This design was run with modified .lib files in place of the original ASAP7 PDK's. Gate delays, capacitances and power were changed (see the excerpt below), so these are not the results of the original ASAP7. The PDK's .lef, .gds and wire RC files are unchanged.

==> config.mk <==
export PLATFORM = asap7
export DESIGN_NAME = demux2to1bus_reg_flat
export DESIGN_NICKNAME = d
export VERILOG_FILES = /design/src/rtl/demux2to1bus_reg_if.sv /design/src/rtl/demux2to1bus_reg.sv /design/src/flat_wrapper.sv
export SDC_FILE = /design/constraint.sdc
export NUM_CORES = 1
export LEC_CHECK = 0
export BUFFER_PORTS_ARGS = -buffer_cell BUFx3_ASAP7_75t_R
export CAP_MARGIN = 20
export CORE_ASPECT_RATIO = 1.4
export CORE_MARGIN = 1.2
export CORE_UTILIZATION = 44
export CORNER = WC
export DETAILED_ROUTE_END_ITERATION = 7
export PLACE_DENSITY_LB_ADDON = 0.08
export SYNTH_ARGS = -nofsm -noshare
export SYNTH_HDL_FRONTEND = slang
export SYNTH_SLANG_ARGS = --single-unit
export WC_NLDM_LIB_FILES = /design/modified/asap7sc7p5t_AO_RVT_SS_nldm_211120.lib /design/modified/asap7sc7p5t_INVBUF_RVT_SS_nldm_220122.lib /design/modified/asap7sc7p5t_OA_RVT_SS_nldm_211120.lib /design/modified/asap7sc7p5t_SIMPLE_RVT_SS_nldm_211120.lib /design/modified/asap7sc7p5t_SEQ_RVT_SS_nldm_220123.lib
==> constraint.sdc <==
# times in ps, capacitances in fF
create_clock -name clk -period 500 [get_ports clk]
set_input_delay 50 -clock clk [delete_from_list [all_inputs] [get_ports clk]]
set_output_delay 50 -clock clk [all_outputs]
set_load 5 [all_outputs]
==> src/rtl/demux2to1bus_reg_if.sv <==
// Bus bundle for demux2to1bus_reg: one input stream, two output channels and
// the per-channel delivery counters. dbg_state carries the channel states as {b, a}.
interface demux2to1bus_reg_if #(
   parameter int DATA_W = 32,
   parameter int CNT_W  = 16
);
   // Every stream uses the same valid/ready rule. A word moves on a rising edge
   // when valid && ready. The sender holds valid and data stable until that edge.
   // in_ready may depend on in_sel and on the target channel, never on in_valid.
   logic              in_valid;
   logic              in_ready;
   logic              in_sel;
   logic [DATA_W-1:0] in_data;
   logic              a_valid;
   logic              a_ready;
   logic [DATA_W-1:0] a_data;
   logic              b_valid;
   logic              b_ready;
   logic [DATA_W-1:0] b_data;
   logic [CNT_W-1:0]  a_count;
   logic [CNT_W-1:0]  b_count;
   logic [1:0]        dbg_state;

   modport master (
      output in_valid, in_sel, in_data, a_ready, b_ready,
      input  in_ready, a_valid, a_data, b_valid, b_data, a_count, b_count, dbg_state
   );

   modport slave (
      input  in_valid, in_sel, in_data, a_ready, b_ready,
      output in_ready, a_valid, a_data, b_valid, b_data, a_count, b_count, dbg_state
   );
endinterface

==> src/rtl/demux2to1bus_reg.sv <==
// Registered 1-to-2 bus demultiplexer with one holding register per channel.
// Optional macro DEMUX2TO1BUS_CNT_EN enables the per-channel delivery counters.
module demux2to1bus_reg #(
   parameter int DATA_W = 32,
   parameter int CNT_W  = 16
) (
   input logic               clk,
   input logic               reset,
   demux2to1bus_reg_if.slave bus
);
   typedef enum logic {EMPTY = 1'b0, FULL = 1'b1} chan_state_e;

   chan_state_e       a_state_q, a_state_d;
   chan_state_e       b_state_q, b_state_d;
   logic [DATA_W-1:0] a_data_q, a_data_d;
   logic [DATA_W-1:0] b_data_q, b_data_d;
   logic              in_ready;
   logic              a_drain, b_drain;
   logic              a_load, b_load;

   // A channel can take a word if it is empty or is being drained on this edge.
   always_comb begin
      a_drain  = (a_state_q == FULL) && bus.a_ready;
      b_drain  = (b_state_q == FULL) && bus.b_ready;
      in_ready = bus.in_sel ? ((b_state_q == EMPTY) || bus.b_ready)
                            : ((a_state_q == EMPTY) || bus.a_ready);
      a_load   = bus.in_valid && in_ready && !bus.in_sel;
      b_load   = bus.in_valid && in_ready &&  bus.in_sel;
   end

   always_comb begin
      a_state_d = a_state_q;
      b_state_d = b_state_q;
      a_data_d  = a_data_q;
      b_data_d  = b_data_q;
      if (a_load) begin
         a_state_d = FULL;
         a_data_d  = bus.in_data;
      end else if (a_drain) begin
         a_state_d = EMPTY;
      end
      if (b_load) begin
         b_state_d = FULL;
         b_data_d  = bus.in_data;
      end else if (b_drain) begin
         b_state_d = EMPTY;
      end
   end

   always_ff @(posedge clk) begin
      if (reset) begin
         a_state_q <= EMPTY;
         b_state_q <= EMPTY;
         a_data_q  <= '0;
         b_data_q  <= '0;
      end else begin
         a_state_q <= a_state_d;
         b_state_q <= b_state_d;
         a_data_q  <= a_data_d;
         b_data_q  <= b_data_d;
      end
   end

   assign bus.in_ready  = in_ready;
   assign bus.a_valid   = (a_state_q == FULL);
   assign bus.b_valid   = (b_state_q == FULL);
   assign bus.a_data    = a_data_q;
   assign bus.b_data    = b_data_q;
   assign bus.dbg_state = {b_state_q, a_state_q};

`ifdef DEMUX2TO1BUS_CNT_EN
   logic [CNT_W-1:0] a_count_q, a_count_d;
   logic [CNT_W-1:0] b_count_q, b_count_d;

   // The counters wrap naturally at the width of the register.
   always_comb begin
      a_count_d = a_count_q;
      b_count_d = b_count_q;
      if (a_drain) a_count_d = a_count_q + 1'b1;
      if (b_drain) b_count_d = b_count_q + 1'b1;
   end

   always_ff @(posedge clk) begin
      if (reset) begin
         a_count_q <= '0;
         b_count_q <= '0;
      end else begin
         a_count_q <= a_count_d;
         b_count_q <= b_count_d;
      end
   end

   assign bus.a_count = a_count_q;
   assign bus.b_count = b_count_q;
`else
   assign bus.a_count = {CNT_W{1'b0}};
   assign bus.b_count = {CNT_W{1'b0}};
`endif
endmodule

==> src/flat_wrapper.sv <==
// flat-port wrapper written by rule: the top's interface ports become plain ports
module demux2to1bus_reg_flat 
#(
   parameter int DATA_W = 32,
   parameter int CNT_W  = 16
)
  (clk, reset, bus_in_valid, bus_in_sel, bus_in_data, bus_a_ready, bus_b_ready, bus_in_ready, bus_a_valid, bus_a_data, bus_b_valid, bus_b_data, bus_a_count, bus_b_count, bus_dbg_state);
  demux2to1bus_reg_if #(.DATA_W(DATA_W), .CNT_W(CNT_W)) bus_i ();
  input logic clk;
  input logic reset;
  input wire logic [$bits(bus_i.in_valid)-1:0] bus_in_valid;
  input wire logic [$bits(bus_i.in_sel)-1:0] bus_in_sel;
  input wire logic [$bits(bus_i.in_data)-1:0] bus_in_data;
  input wire logic [$bits(bus_i.a_ready)-1:0] bus_a_ready;
  input wire logic [$bits(bus_i.b_ready)-1:0] bus_b_ready;
  output wire logic [$bits(bus_i.in_ready)-1:0] bus_in_ready;
  output wire logic [$bits(bus_i.a_valid)-1:0] bus_a_valid;
  output wire logic [$bits(bus_i.a_data)-1:0] bus_a_data;
  output wire logic [$bits(bus_i.b_valid)-1:0] bus_b_valid;
  output wire logic [$bits(bus_i.b_data)-1:0] bus_b_data;
  output wire logic [$bits(bus_i.a_count)-1:0] bus_a_count;
  output wire logic [$bits(bus_i.b_count)-1:0] bus_b_count;
  output wire logic [$bits(bus_i.dbg_state)-1:0] bus_dbg_state;
  assign bus_i.in_valid = bus_in_valid;
  assign bus_i.in_sel = bus_in_sel;
  assign bus_i.in_data = bus_in_data;
  assign bus_i.a_ready = bus_a_ready;
  assign bus_i.b_ready = bus_b_ready;
  assign bus_in_ready = bus_i.in_ready;
  assign bus_a_valid = bus_i.a_valid;
  assign bus_a_data = bus_i.a_data;
  assign bus_b_valid = bus_i.b_valid;
  assign bus_b_data = bus_i.b_data;
  assign bus_a_count = bus_i.a_count;
  assign bus_b_count = bus_i.b_count;
  assign bus_dbg_state = bus_i.dbg_state;
  demux2to1bus_reg #(.DATA_W(DATA_W), .CNT_W(CNT_W)) u_core (.clk(clk), .reset(reset), .bus(bus_i));
endmodule
==> asap7_excerpts/config.mk <==
# Excerpt of asap7/config.mk
# The design's config.mk overrides what is set with ?=.
export DONT_USE_CELLS          = *x1p*_ASAP7* *xp*_ASAP7*
export DONT_USE_CELLS          += SDF* ICG*
export MIN_ROUTING_LAYER       ?= M2
export MIN_CLK_ROUTING_LAYER   ?= M4
export MAX_ROUTING_LAYER       ?= M7
==> asap7_excerpts/tech.lef <==
# Excerpt of asap7/lef/asap7_tech_1x_201209.lef
LAYER M1
  TYPE ROUTING ;
  DIRECTION VERTICAL ;
  PITCH 0.036 ;
  WIDTH 0.018 ;
END M1
LAYER M2
  TYPE ROUTING ;
  DIRECTION HORIZONTAL ;
  WIDTH 0.018 ;
  PITCH 0.045 0.036 ;
END M2
LAYER M3
  TYPE ROUTING ;
  DIRECTION VERTICAL ;
  PITCH 0.036 ;
  WIDTH 0.018 ;
END M3
LAYER M4
  TYPE ROUTING ;
  DIRECTION HORIZONTAL ;
  PITCH 0.048 ;
  WIDTH 0.024 ;
END M4
LAYER M5
  TYPE ROUTING ;
  DIRECTION VERTICAL ;
  PITCH 0.048 ;
  WIDTH 0.024 ;
END M5
LAYER M6
  TYPE ROUTING ;
  DIRECTION HORIZONTAL ;
  PITCH 0.064 ;
  WIDTH 0.032 ;
END M6
LAYER M7
  TYPE ROUTING ;
  DIRECTION VERTICAL ;
  PITCH 0.064 ;
  WIDTH 0.032 ;
  TYPE ROUTING ;
  DIRECTION VERTICAL ;
END M7
# Excerpt of asap7/lef/asap7sc7p5t_28_R_1x_220121a.lef
SITE asap7sc7p5t
  CLASS CORE ;
  SIZE 0.054 BY 0.270 ;
END asap7sc7p5t
==> asap7_excerpts/setRC.tcl <==
# Excerpt of asap7/setRC.tcl
# kohm/um and fF/um, for estimates until the routed wires are extracted.
set_layer_rc -layer M2 -resistance 4.62311E-02 -capacitance 1.84542E-01
set_layer_rc -layer M3 -resistance 3.63251E-02 -capacitance 1.53955E-01
set_layer_rc -layer M4 -resistance 2.03083E-02 -capacitance 1.89434E-01
set_layer_rc -layer M5 -resistance 1.93005E-02 -capacitance 1.71593E-01
set_layer_rc -layer M6 -resistance 1.18619E-02 -capacitance 1.76146E-01
set_layer_rc -layer M7 -resistance 1.25311E-02 -capacitance 1.47030E-01
set_wire_rc -signal -resistance 3.23151E-02 -capacitance 1.73323E-01
set_wire_rc -clock -resistance 5.13971E-02 -capacitance 1.44549E-01
==> asap7_excerpts/modified/cells.lib <==
/* modified .lib (not the original values) */
/* An excerpt, not the whole library; the values are the modified ones that the flow read. Cells:
   for some kinds of gate, the type with the most total area after synthesis of the first run. Some
   cells of the worst setup path after layout of the first run are included. Delay tables are given
   for some arcs of that path, cut to the rows and columns near its slews and loads. Of an arc's
   conditions, only those that set its delay on the path are kept. Further tables are examples, with
   their first few index points only. All files have the units and conditions of the first. Other
   cells, attributes and tables are omitted. */
/* /design/modified/asap7sc7p5t_AO_RVT_SS_nldm_211120.lib (modified) */
library (asap7sc7p5t_AO_RVT_SS_nldm_211120) {
  delay_model : table_lookup;
  capacitive_load_unit (1,ff);
  leakage_power_unit : "1pW";
  time_unit : "1ps";
  voltage_unit : "1V";
  nom_voltage : 0.63;
  lu_table_template (delay_template_7x7_x1) {
    variable_1 : input_net_transition;
    variable_2 : total_output_net_capacitance;
  }
  cell (AOI21x1_ASAP7_75t_R) {
    area : 0.11664;
    leakage_power () {
      value : 2062;
    }
    pin (Y) {
      direction : output;
      function : "(!A1 * !B) + (!A2 * !B)";
      max_capacitance : 23.04;
      timing () {
        related_pin : "A1";
        timing_sense : negative_unate;
        timing_type : combinational;
        cell_rise (delay_template_7x7_x1) {
          index_1 ("5, 10, 20");
          index_2 ("0.36, 0.72, 1.44");
          values ( \
            "14.4534, 17.4032, 23.083", \
            "15.8801, 18.8514, 24.6133", \
            "18.5801, 21.6965, 27.4888" \
          );
        }
      }
    }
    pin (A1) {
      direction : input;
      capacitance : 1.27652;
      rise_capacitance : 1.2658;
      fall_capacitance : 1.27652;
    }
    pin (A2) {
      direction : input;
      capacitance : 1.09784;
      rise_capacitance : 1.09784;
      fall_capacitance : 1.09505;
    }
    pin (B) {
      direction : input;
      capacitance : 1.32227;
      rise_capacitance : 1.32227;
      fall_capacitance : 1.31966;
    }
  }
}
/* /design/modified/asap7sc7p5t_INVBUF_RVT_SS_nldm_220122.lib (modified) */
library (asap7sc7p5t_INVBUF_RVT_SS_nldm_211120) {
  lu_table_template (delay_template_7x7_x1) {
    variable_1 : input_net_transition;
    variable_2 : total_output_net_capacitance;
  }
  power_lut_template (power_template_7x7_x1) {
    variable_1 : input_transition_time;
    variable_2 : total_output_net_capacitance;
  }
  cell (BUFx2_ASAP7_75t_R) {
    area : 0.0729;
    leakage_power () {
      value : 2357.38;
    }
    pin (Y) {
      direction : output;
      function : "A";
      max_capacitance : 92.16;
      internal_power () {
        related_pin : "A";
        rise_power (power_template_7x7_x1) {
          index_1 ("5, 10");
          index_2 ("1.44, 2.88, 5.76");
          values ( \
            "0.142411, 0.148898, 0.153974", \
            "0.140443, 0.146712, 0.151842" \
          );
        }
      }
    }
    pin (A) {
      direction : input;
      capacitance : 0.572345;
      rise_capacitance : 0.572345;
      fall_capacitance : 0.572204;
    }
  }
  cell (BUFx3_ASAP7_75t_R) {
    area : 0.08748;
    pin (Y) {
      direction : output;
      function : "A";
      max_capacitance : 92.16;
      timing () {
        related_pin : "A";
        timing_sense : positive_unate;
        timing_type : combinational;
        cell_fall (delay_template_7x7_x1) {
          index_1 ("5, 10, 20");
          index_2 ("1.44, 2.88, 5.76");
          values ( \
            "34.2506, 38.8996, 46.7152", \
            "36.4762, 41.1495, 48.9331", \
            "41.5192, 46.1973, 54" \
          );
        }
      }
    }
    pin (A) {
      direction : input;
      capacitance : 0.664109;
      rise_capacitance : 0.664051;
      fall_capacitance : 0.664109;
    }
  }
  cell (INVx1_ASAP7_75t_R) {
    area : 0.04374;
    leakage_power () {
      value : 1060.74;
    }
    pin (Y) {
      direction : output;
      function : "!A";
      max_capacitance : 46.08;
      timing () {
        related_pin : "A";
        timing_sense : negative_unate;
        timing_type : combinational;
        cell_rise (delay_template_7x7_x1) {
          index_1 ("5, 10");
          index_2 ("0.72, 1.44");
          values ( \
            "15.3015, 22.5199", \
            "18.0265, 25.2947" \
          );
        }
      }
    }
    pin (A) {
      direction : input;
      capacitance : 0.636643;
      rise_capacitance : 0.636643;
      fall_capacitance : 0.635923;
    }
  }
}
/* /design/modified/asap7sc7p5t_OA_RVT_SS_nldm_211120.lib (modified) */
library (asap7sc7p5t_OA_RVT_SS_nldm_211120) {
  lu_table_template (delay_template_7x7_x1) {
    variable_1 : input_net_transition;
    variable_2 : total_output_net_capacitance;
  }
  power_lut_template (power_template_7x7_x1) {
    variable_1 : input_transition_time;
    variable_2 : total_output_net_capacitance;
  }
  cell (OA211x2_ASAP7_75t_R) {
    area : 0.11664;
    leakage_power () {
      value : 3591.55;
    }
    pin (Y) {
      direction : output;
      function : "(A1 * B * C) + (A2 * B * C)";
      max_capacitance : 92.16;
      internal_power () {
        related_pin : "C";
        when : "(!A1 * A2 * B)";
        rise_power (power_template_7x7_x1) {
          index_1 ("5, 10");
          index_2 ("1.44, 2.88");
          values ( \
            "0.0807542, 0.0828705", \
            "0.0803746, 0.082497" \
          );
        }
      }
    }
    pin (A1) {
      direction : input;
      capacitance : 0.488719;
      rise_capacitance : 0.486058;
      fall_capacitance : 0.488719;
    }
    pin (A2) {
      direction : input;
      capacitance : 0.519915;
      rise_capacitance : 0.519915;
      fall_capacitance : 0.519429;
    }
    pin (B) {
      direction : input;
      capacitance : 0.394137;
      rise_capacitance : 0.394137;
      fall_capacitance : 0.38873;
    }
    pin (C) {
      direction : input;
      capacitance : 0.405168;
      rise_capacitance : 0.405168;
      fall_capacitance : 0.397731;
    }
  }
  cell (OA21x2_ASAP7_75t_R) {
    area : 0.10206;
    pin (Y) {
      direction : output;
      function : "(A1 * B) + (A2 * B)";
      max_capacitance : 92.16;
      timing () {
        related_pin : "B";
        timing_sense : positive_unate;
        timing_type : combinational;
        when : "(A1 * !A2)";
        cell_fall (delay_template_7x7_x1) {
          index_1 ("20, 40");
          index_2 ("1.44, 2.88, 5.76");
          values ( \
            "28.2538, 32.4304, 39.6305", \
            "34.706, 38.9223, 46.2056" \
          );
        }
      }
    }
    pin (A1) {
      direction : input;
      capacitance : 0.554045;
      rise_capacitance : 0.548997;
      fall_capacitance : 0.554045;
    }
    pin (A2) {
      direction : input;
      capacitance : 0.586358;
      rise_capacitance : 0.586358;
      fall_capacitance : 0.585517;
    }
    pin (B) {
      direction : input;
      capacitance : 0.574137;
      rise_capacitance : 0.574137;
      fall_capacitance : 0.567591;
    }
  }
}
/* /design/modified/asap7sc7p5t_SIMPLE_RVT_SS_nldm_211120.lib (modified) */
library (asap7sc7p5t_SIMPLE_RVT_SS_nldm_211120) {
  lu_table_template (delay_template_7x7_x1) {
    variable_1 : input_net_transition;
    variable_2 : total_output_net_capacitance;
  }
  cell (AND3x1_ASAP7_75t_R) {
    area : 0.08748;
    leakage_power () {
      value : 1658.58;
    }
    pin (Y) {
      direction : output;
      function : "(A * B * C)";
      max_capacitance : 46.08;
      timing () {
        related_pin : "A";
        timing_sense : positive_unate;
        timing_type : combinational;
        cell_rise (delay_template_7x7_x1) {
          index_1 ("5, 10");
          index_2 ("0.72, 1.44");
          values ( \
            "50.4863, 59.6705", \
            "52.392, 61.522" \
          );
        }
      }
    }
    pin (A) {
      direction : input;
      capacitance : 0.548668;
      rise_capacitance : 0.547046;
      fall_capacitance : 0.548668;
    }
    pin (B) {
      direction : input;
      capacitance : 0.511133;
      rise_capacitance : 0.511133;
      fall_capacitance : 0.501984;
    }
    pin (C) {
      direction : input;
      capacitance : 0.510343;
      rise_capacitance : 0.510343;
      fall_capacitance : 0.499426;
    }
  }
  cell (NAND3x1_ASAP7_75t_R) {
    area : 0.16038;
    leakage_power () {
      value : 1929.52;
    }
    pin (Y) {
      direction : output;
      function : "(!A) + (!B) + (!C)";
      max_capacitance : 46.08;
      timing () {
        related_pin : "A";
        timing_sense : negative_unate;
        timing_type : combinational;
        cell_rise (delay_template_7x7_x1) {
          index_1 ("5, 10, 20");
          index_2 ("0.72, 1.44");
          values ( \
            "16.5439, 22.4413", \
            "18.2446, 24.0414", \
            "22.2466, 27.9229" \
          );
        }
      }
    }
    pin (A) {
      direction : input;
      capacitance : 1.38609;
      rise_capacitance : 1.38483;
      fall_capacitance : 1.38609;
    }
    pin (B) {
      direction : input;
      capacitance : 1.34678;
      rise_capacitance : 1.34678;
      fall_capacitance : 1.29635;
    }
    pin (C) {
      direction : input;
      capacitance : 1.28717;
      rise_capacitance : 1.28717;
      fall_capacitance : 1.22687;
    }
  }
  cell (NOR2x1_ASAP7_75t_R) {
    area : 0.08748;
    leakage_power () {
      value : 2366.93;
    }
    pin (Y) {
      direction : output;
      function : "(!A * !B)";
      max_capacitance : 46.08;
      timing () {
        related_pin : "A";
        timing_sense : negative_unate;
        timing_type : combinational;
        cell_rise (delay_template_7x7_x1) {
          index_1 ("5, 10");
          index_2 ("0.72, 1.44");
          values ( \
            "15.0603, 20.0824", \
            "16.8229, 21.8823" \
          );
        }
      }
    }
    pin (A) {
      direction : input;
      capacitance : 0.911999;
      rise_capacitance : 0.885699;
      fall_capacitance : 0.911999;
    }
    pin (B) {
      direction : input;
      capacitance : 0.926984;
      rise_capacitance : 0.926984;
      fall_capacitance : 0.925313;
    }
  }
  cell (OR3x1_ASAP7_75t_R) {
    area : 0.08748;
    pin (Y) {
      direction : output;
      function : "(A) + (B) + (C)";
      max_capacitance : 46.08;
      timing () {
        related_pin : "A";
        timing_sense : positive_unate;
        timing_type : combinational;
        cell_fall (delay_template_7x7_x1) {
          index_1 ("40, 80, 160");
          index_2 ("0.72, 1.44");
          values ( \
            "48.7704, 54.2611", \
            "58.1873, 64.1409", \
            "71.2779, 77.2032" \
          );
        }
      }
    }
    pin (A) {
      direction : input;
      capacitance : 0.593113;
      rise_capacitance : 0.593113;
      fall_capacitance : 0.592314;
    }
    pin (B) {
      direction : input;
      capacitance : 0.551775;
      rise_capacitance : 0.544654;
      fall_capacitance : 0.551775;
    }
    pin (C) {
      direction : input;
      capacitance : 0.552338;
      rise_capacitance : 0.542689;
      fall_capacitance : 0.552338;
    }
  }
  cell (OR4x1_ASAP7_75t_R) {
    area : 0.10206;
    leakage_power () {
      value : 1291.19;
    }
    pin (Y) {
      direction : output;
      function : "(A) + (B) + (C) + (D)";
      max_capacitance : 46.08;
    }
    pin (A) {
      direction : input;
      capacitance : 0.598307;
      rise_capacitance : 0.598307;
      fall_capacitance : 0.595264;
    }
    pin (B) {
      direction : input;
      capacitance : 0.55067;
      rise_capacitance : 0.543759;
      fall_capacitance : 0.55067;
    }
    pin (C) {
      direction : input;
      capacitance : 0.546321;
      rise_capacitance : 0.537783;
      fall_capacitance : 0.546321;
    }
    pin (D) {
      direction : input;
      capacitance : 0.566942;
      rise_capacitance : 0.556514;
      fall_capacitance : 0.566942;
    }
  }
  cell (TIELOx1_ASAP7_75t_R) {
    area : 0.04374;
    leakage_power () {
      value : 1.71607;
    }
    pin (L) {
      direction : output;
      function : "0";
    }
  }
}
/* /design/modified/asap7sc7p5t_SEQ_RVT_SS_nldm_220123.lib (modified) */
library (asap7sc7p5t_SEQ_RVT_SS_nldm_220123) {
  lu_table_template (delay_template_7x7) {
    variable_1 : input_net_transition;
    variable_2 : total_output_net_capacitance;
  }
  power_lut_template (passive_power_template_7x1) {
    variable_1 : input_transition_time;
  }
  cell (DFFHQNx1_ASAP7_75t_R) {
    area : 0.2916;
    leakage_power () {
      value : 3651.96;
    }
    pin (QN) {
      direction : output;
      function : "IQN";
      max_capacitance : 46.08;
      timing () {
        related_pin : "CLK";
        timing_sense : non_unate;
        timing_type : rising_edge;
        cell_fall (delay_template_7x7) {
          index_1 ("40, 80, 160");
          index_2 ("1.44, 2.88");
          values ( \
            "133.365, 152.861", \
            "149.204, 168.692", \
            "171.38, 190.921" \
          );
        }
      }
    }
    pin (CLK) {
      direction : input;
      capacitance : 0.433239;
      rise_capacitance : 0.43317;
      fall_capacitance : 0.433239;
      internal_power () {
        when : "(!D * !QN)";
        fall_power (passive_power_template_7x1) {
          index_1 ("5, 10, 20");
          values ( \
            "0.257242, 0.256043, 0.253708" \
          );
        }
      }
    }
    pin (D) {
      direction : input;
      capacitance : 0.508984;
      rise_capacitance : 0.508984;
      fall_capacitance : 0.503097;
    }
    ff (IQN,IQNN) {
      clocked_on : "CLK";
      next_state : "!D";
    }
  }
}
The following results are with the modified .lib, not the original.
# ---- The excerpt's cells in the synthesized netlist of the first run
# cell count total_area_um2
set synth_cell_usage {}
lappend synth_cell_usage {DFFHQNx1 66 19.246}
lappend synth_cell_usage {OA211x2 65 7.582}
lappend synth_cell_usage {BUFx2 53 3.864}
lappend synth_cell_usage {OR4x1 32 3.266}
lappend synth_cell_usage {INVx1 68 2.974}
lappend synth_cell_usage {BUFx3 3 0.262}
lappend synth_cell_usage {OA21x2 2 0.204}
lappend synth_cell_usage {NOR2x1 2 0.175}
lappend synth_cell_usage {NAND3x1 1 0.160}
lappend synth_cell_usage {AOI21x1 1 0.117}
lappend synth_cell_usage {AND3x1 1 0.087}
lappend synth_cell_usage {OR3x1 1 0.087}
lappend synth_cell_usage {TIELOx1 1 0.044}
lappend synth_cell_usage {{types not in the excerpt (4)} 38 3.528}
lappend synth_cell_usage {total 334 41.597}

# ---- Worst setup path after layout of the first run, arc by arc
# Extracted parasitics: loads include the wires, and delays are computed at the effective capacitance, not at the whole load.
dict set report layout_path_start {
  path_type {reg-to-output}
  launch_clk_at_ps 129.6
}
# cell pins edges wire_delay_in_ps in_slew_ps fanout load_fF arc_delay_ps out_arrival_ps
set layout_arcs {}
lappend layout_arcs {DFFHQNx1 {CLK to QN} {rise to fall} 0.0 41.5 4 2.86 153.1 282.7}
lappend layout_arcs {OR3x1 {A to Y} {fall to fall} 0.1 81.7 1 0.70 58.3 341.1}
lappend layout_arcs {OA21x2 {B to Y} {fall to fall} 0.1 20.3 1 1.13 27.4 368.5}
lappend layout_arcs {BUFx3 {A to Y} {fall to fall} 0.2 15.5 1 5.24 50.0 418.6}
dict set report layout_path_end {
  t_arrival_ps 419.3
  t_required_ps 450.0
  setup_slack_ps 30.7
}

The following results are with the modified .lib, not the original.
==> metrics.cfg, run 1 <==
[power]
p_per_area_mw_per_mm2 = 4520
p_leak_uw = 0.987
p_sw_share_pct = 34.0
power_frac_seq_pct = 30.1
internal_power_uw = 171
power_switching_uw = 88.6
pwr-share-clk_pct = 39.5
pwr-share-comb_pct = 30.4
peakVddDrop_v = 0.00188

[sta]
fin_worst_skew_ps = 5.86
tns_ps = 0
tightest_slew_ps = 272
max-slew-margin-rel_pct = 15.1
layout_setup_ws_ps = 30.7
fmax_ghz = 2.13
fin_crit_sh_pct = 93.9
hold_viol = 0
final-setup-viol-count = 0
period_needed_ps = 469
rsz0062_at_grt = false
slew_viol_final = 0

[place]
numPortBuffers = 106
dpl_cell_area_sq_um = 50.6
place.gp.congestion = 0.530
dp_slack_ps = 82.0
placedCellCount = 501
post-dp-hpwl_um = 693

[synthesis]
yosysTopAreaCell = DFFHQNx1
ys_seq_area_share_pct = 46.3
netlist.area_leader.share_pct = 46.3
ys.warnings.count = 1
synth_cell_types = 17
netlist_area_sq_um = 41.6
avgSynthCellArea_sq_um = 0.125
syn_inst = 334
synth-seq-cells = 66
synth.area.top_cells = DFFHQNx1 (46%), OA211x2 (18%), BUFx2 (9.3%)

[finish]
nets = 533
layout.cells.most_common_list = BUFx3 (109), BUFx2 (69), INVx1 (67)
final_design_area_no_fill_sq_um = 57.6
final_cells = 584
num_antenna_cells = 0
layout_commonest_cell = BUFx3
drive_above_1_share_pct = 59.2
area_growth_pct = 38.4
utilization_pct = 62.3

[drt]
viasPerCell = 5.85
drtAntennaViolNets = 0
wl_um = 1010
routed-via-count = 3418
drtPass1Iterations = 3
drc = 0
wire_per_inst_um = 1.72
drt-initial-drc-count = 99

[worst_setup_path]
start_kind = flip-flop
worstPathCellList = OR3x1 -> OA21x2 -> BUFx3
cp.arrival_ps = 419
required_ps = 450
crit_path_end_kind = output pin
reg2reg_from = u_core.bus.a_valid$_SDFFE_PP0P_
path_max_fanout = 4
r2r_end = u_core.bus.a_data[26]$_SDFFE_PP0P_
max_stage_delay_ps = 153
rr_worst_depth = 4
worst_path_max_delay_cell = DFFHQNx1
path_class = reg2out
startpoint = u_core.bus.a_valid$_SDFFE_PP0P_
reg2reg_slack_ps = 71

[hold_path]
min_path_cells = 4
hold_start = bus_in_data[17]
hold_path_end = u_core.bus.b_data[17]$_SDFFE_PP0P_
worstHoldPathType = in2reg

[clocking]
cts-root-buf = BUFx4
cts_resized = 0
cts_buffer_depth = 2
cts_tree = built
ctsHoldBuffers = 67
htree_levels = 3
clk_transition_reported_paths_ps = 43
cts.sinks = 66
numCtsBuffers = 9
clock_latency_ps = 130
postCtsSetupBuffers = 0

[die]
dieArea_sq_um = 148
num_rows = 42
initial_core_util_pct = 45.0
core_area_sq_um = 92.5
die_h_um = 13.9
pin_count = 139
die_x_um = 10.6

[global_routing]
grt_pass1_vias = 3517
grt_start_max_net_pins = 40
track_usage_pct = 8.53
grt_overflow = 0
grt_pass1_wl_um = 1600

[job]
maxCapViolations = 0

[status]
status = finished, final reports clean

## cells in the mapped netlist, drive strengths merged
cell type / n
AND3: 1
AO21: 1
AOI21: 1
BUF: 60
DFFHQN: 66
INV: 69
NAND3: 1
NOR2: 2
OA21: 2
OA211: 65
OR2: 32
OR3: 1
OR4: 32
TIELO: 1
## power by group through the flow
stage	clock network, uW	registers (uW)	logic, uW
after detailed placement	0	81.2	72.2
after CTS	104	78.3	79.8
after floorplan	0	81.0	54.0
after global routing	108	78.7	82.9
final	103	78.3	79.2
after global placement	0	81.2	72.0
## cell type report
| class | count | area [sq um] |
|---|---|---|
| Tap cell | 84 | 2.45 |
| Timing Repair Buffer | 179 | 14.8 |
| Multi-Input combinational cell | 138 | 14.6 |
| Inverter | 69 | 3.06 |
| Clock buffer | 16 | 2.07 |
| Tie cell | 32 | 1.40 |
| Fill cell | 536 | 34.9 |
| Sequential cell | 66 | 19.2 |
## metal layers
metal  up-vias  GRT usage [%]  wire length (um)
M5           0           5.49                83
M1        1366              -                 -
M2        1702           16.1               341
M4          90           3.87               118
M6           0              0                 0
M3         260           16.6               464
M7           -              0                 0
## cell families after synthesis
group,count (synthesis),share of synthesized area (%)
DFF,66,46.3
and+or+nand+nor,69,15.8
other,1,0.105
buffers and inverters,129,18.6
AOI/OAI and AO/OA,69,19.2
## per-stage QoR
step | power [uW] | hold slack [ps]
final | 260 | 22.0
after global routing | 270 | 13.8
after CTS | 262 | 16.2
after detailed placement | 153 | 80.7
after global placement | 153 | 79.8
after floorplan | 135 | 35.7
## registers in the layout (all words and copies together), names as in the netlist
signal / flops
u_core.bus.a_data: 32
u_core.bus.b_data: 32
u_core.bus.b_valid: 1
u_core.bus.a_valid: 1
## how the worst max path moves through the flow
stage | slack [ps] | end | cells past startpoint
final | 31 | bus_in_ready | 3
after global routing | 13 | bus_in_ready | 3
after CTS | 27 | bus_in_ready | 3
after detailed placement | 82 | u_core.bus.a_data[29]$_SDFFE_PP0P_ | 4
after global placement | 89 | u_core.bus.a_data[21]$_SDFFE_PP0P_ | 4
after floorplan | 102 | u_core.bus.b_data[10]$_SDFFE_PP0P_ | 4
## worst max-delay path: cells and delay by family, from the launching register on
kind / cells / cell delay [ps]
buffers and inverters: 1 / 50
and+or+nand+nor: 1 / 58
DFF: 1 / 153
AOI/OAI and AO/OA: 1 / 27
(Power assumes the default switching activity.)
==> run 2: changes to the inputs <==
--- a/config.mk
+++ b/config.mk
@@ -12,7 +12,8 @@
 export CORE_UTILIZATION = 44
 export CORNER = WC
 export DETAILED_ROUTE_END_ITERATION = 7
-export PLACE_DENSITY_LB_ADDON = 0.08
+export PLACE_DENSITY = 0.82
+export RECOVER_POWER = 25
 export SYNTH_ARGS = -nofsm -noshare
 export SYNTH_HDL_FRONTEND = slang
 export SYNTH_SLANG_ARGS = --single-unit
The following results are with the modified .lib, not the original.
==> run 2 against run 1 <==
Net effect: core utilization decreased by 0.16 points; combinational power increased by 0.9%; sequential power about the same; worst setup slack got worse by 2.6 ps; clock skew increased by 1.1 ps; power decreased by 0.82%; critical path type unchanged; largest cell class unchanged; highest routed layer unchanged.
==> metrics.cfg, run 2 (synthesized netlist as in run 1, its figures left out) <==
[place]
place.gp.congestion = 0.542
dpl_cell_area_sq_um = 50.5
post-dp-hpwl_um = 704
numPortBuffers = 106

[sta]
final-setup-viol-count = 0
slew_viol_final = 0
fmax_ghz = 2.12
hold_viol = 0
max-slew-margin-rel_pct = 12.9
fin_crit_sh_pct = 94.4
rsz0062_at_grt = false
fin_worst_skew_ps = 6.97
tightest_slew_ps = 279
tns_ps = 0
hold_slack_ps = 31.6
period_needed_ps = 472

[clocking]
cts.sinks = 66
clock_latency_ps = 129
numCtsBuffers = 9
clk_transition_reported_paths_ps = 43
cts_buffer_depth = 2
postCtsSetupBuffers = 0
cts-root-buf = BUFx4
htree_levels = 3
cts_tree = built

[drt]
wire_per_inst_um = 1.79
viasPerCell = 5.97
drtPass1Iterations = 4
routed-via-count = 3481
drtAntennaViolNets = 0
drt-initial-drc-count = 80
drc = 0
wl_um = 1040

[worst_setup_path]
reg2reg_from = u_core.bus.b_valid$_SDFFE_PP0P_
max_stage_delay_ps = 156
worst_path_max_delay_cell = DFFHQNx1
path_max_fanout = 4
path_class = reg2out
rr_worst_depth = 4
reg2reg_slack_ps = 51
r2r_end = u_core.bus.b_data[17]$_SDFFE_PP0P_
crit_path_end_kind = output pin
required_ps = 450
cp.arrival_ps = 422
start_kind = flip-flop
startpoint = u_core.bus.a_valid$_SDFFE_PP0P_
crit_end = bus_in_ready
worstPathCellList = OR3x1 -> OA21x2 -> BUFx3

[power]
p_per_area_mw_per_mm2 = 4500
peakVddDrop_v = 0.00191
power_switching_uw = 89.2
pwr-share-clk_pct = 38.7
internal_power_uw = 168
power_frac_seq_pct = 30.3
power_uw = 258
p_leak_uw = 0.982
pwr-share-comb_pct = 30.9
p_sw_share_pct = 34.5

[global_routing]
track_usage_pct = 8.64
grt_start_max_net_pins = 50
grt_overflow = 0
grt_pass1_vias = 3490
grt_pass1_wl_um = 1620

[die]
num_rows = 42
die_x_um = 10.6
pin_count = 139
die_h_um = 13.9
initial_core_util_pct = 45.0
core_area_sq_um = 92.5
dieArea_sq_um = 148

[finish]
num_antenna_cells = 0
layout_commonest_cell = BUFx3
layout.cells.most_common_list = BUFx3 (106), BUFx2 (71), INVx1 (67)
fillers = 465
area_growth_pct = 38.1
drive_above_1_share_pct = 59.1
nets = 533
final_design_area_no_fill_sq_um = 57.4

[job]
maxCapViolations = 0

[hold_path]
worstHoldPathType = in2reg

[status]
status = finished, final reports clean

[run 2: worst min-delay path by stage]
stage                                from                            endpoint  slack, ps  depth (start not counted)
final                     bus_in_data[10]  u_core.bus.a_data[10]$_SDFFE_PP0P_         32                          4
after detailed placement            reset     u_core.bus.b_valid$_SDFFE_PP0P_         85                          2
after global routing      bus_in_data[10]  u_core.bus.a_data[10]$_SDFFE_PP0P_         24                          4
after floorplan                     reset     u_core.bus.b_valid$_SDFFE_PP0P_         36                          1
after CTS                 bus_in_data[12]  u_core.bus.a_data[12]$_SDFFE_PP0P_         28                          4
after global placement              reset     u_core.bus.b_valid$_SDFFE_PP0P_         88                          2
[run 2: power groups by stage]
stage | Combinational [uW] | Clock [uW] | Sequential [uW]
5_1_grt | 83.0 | 105 | 78.8
6_report | 79.9 | 100 | 78.4
4_1_cts | 79.6 | 101 | 78.4
3_5_place_dp | 72.0 | 0 | 81.3
3_3_place_gp | 71.4 | 0 | 81.2
2_1_floorplan | 54.0 | 0 | 81.0
[run 2: metrics by stage]
stage / cells / util, % / worst slack (ps)
floorplan: 365 / - / 102
global placement: 500 / 54.7 / 101
detailed placement: 500 / 54.7 / 91.4
CTS: 583 / 62.1 / 26.9
global route: 583 / 62.1 / 15.1
finish: 583 / 62.1 / 28.1
[run 2: metal layers]
layer	part of all wire, %	routed length (um)	GRT usage (%)
M6	0	0	0
M4	11	112	3.64
M2	34	354	16.6
M5	7.6	79	4.96
M3	48	496	17.2
M7	0	0	0
[run 2: final cells by class]
class,count,area [sq um],share of cell area (%)
tie cells,32,1.40,2.44
multi-input cells,138,14.6,25.4
well taps,84,2.45,4.27
inverters,69,3.06,5.33
repair buffers,179,14.8,25.7
clock buffers,15,1.95,3.40
flip-flops and latches,66,19.2,33.5
[run 2: worst max-delay path, delay by kind of cell, from the launching register on]
family,cells,cell delay [ps]
flops,1,156
simple gates,1,59
buf+inv,1,50
compound gates,1,27
[run 2: what timing repair did]
| item | 4_1_cts | 5_1_grt |
|---|---|---|
| hold buffers | 68 | 0 |
| hold endpoints to repair | 65 | 0 |
| gates resized for setup | 0 | 0 |
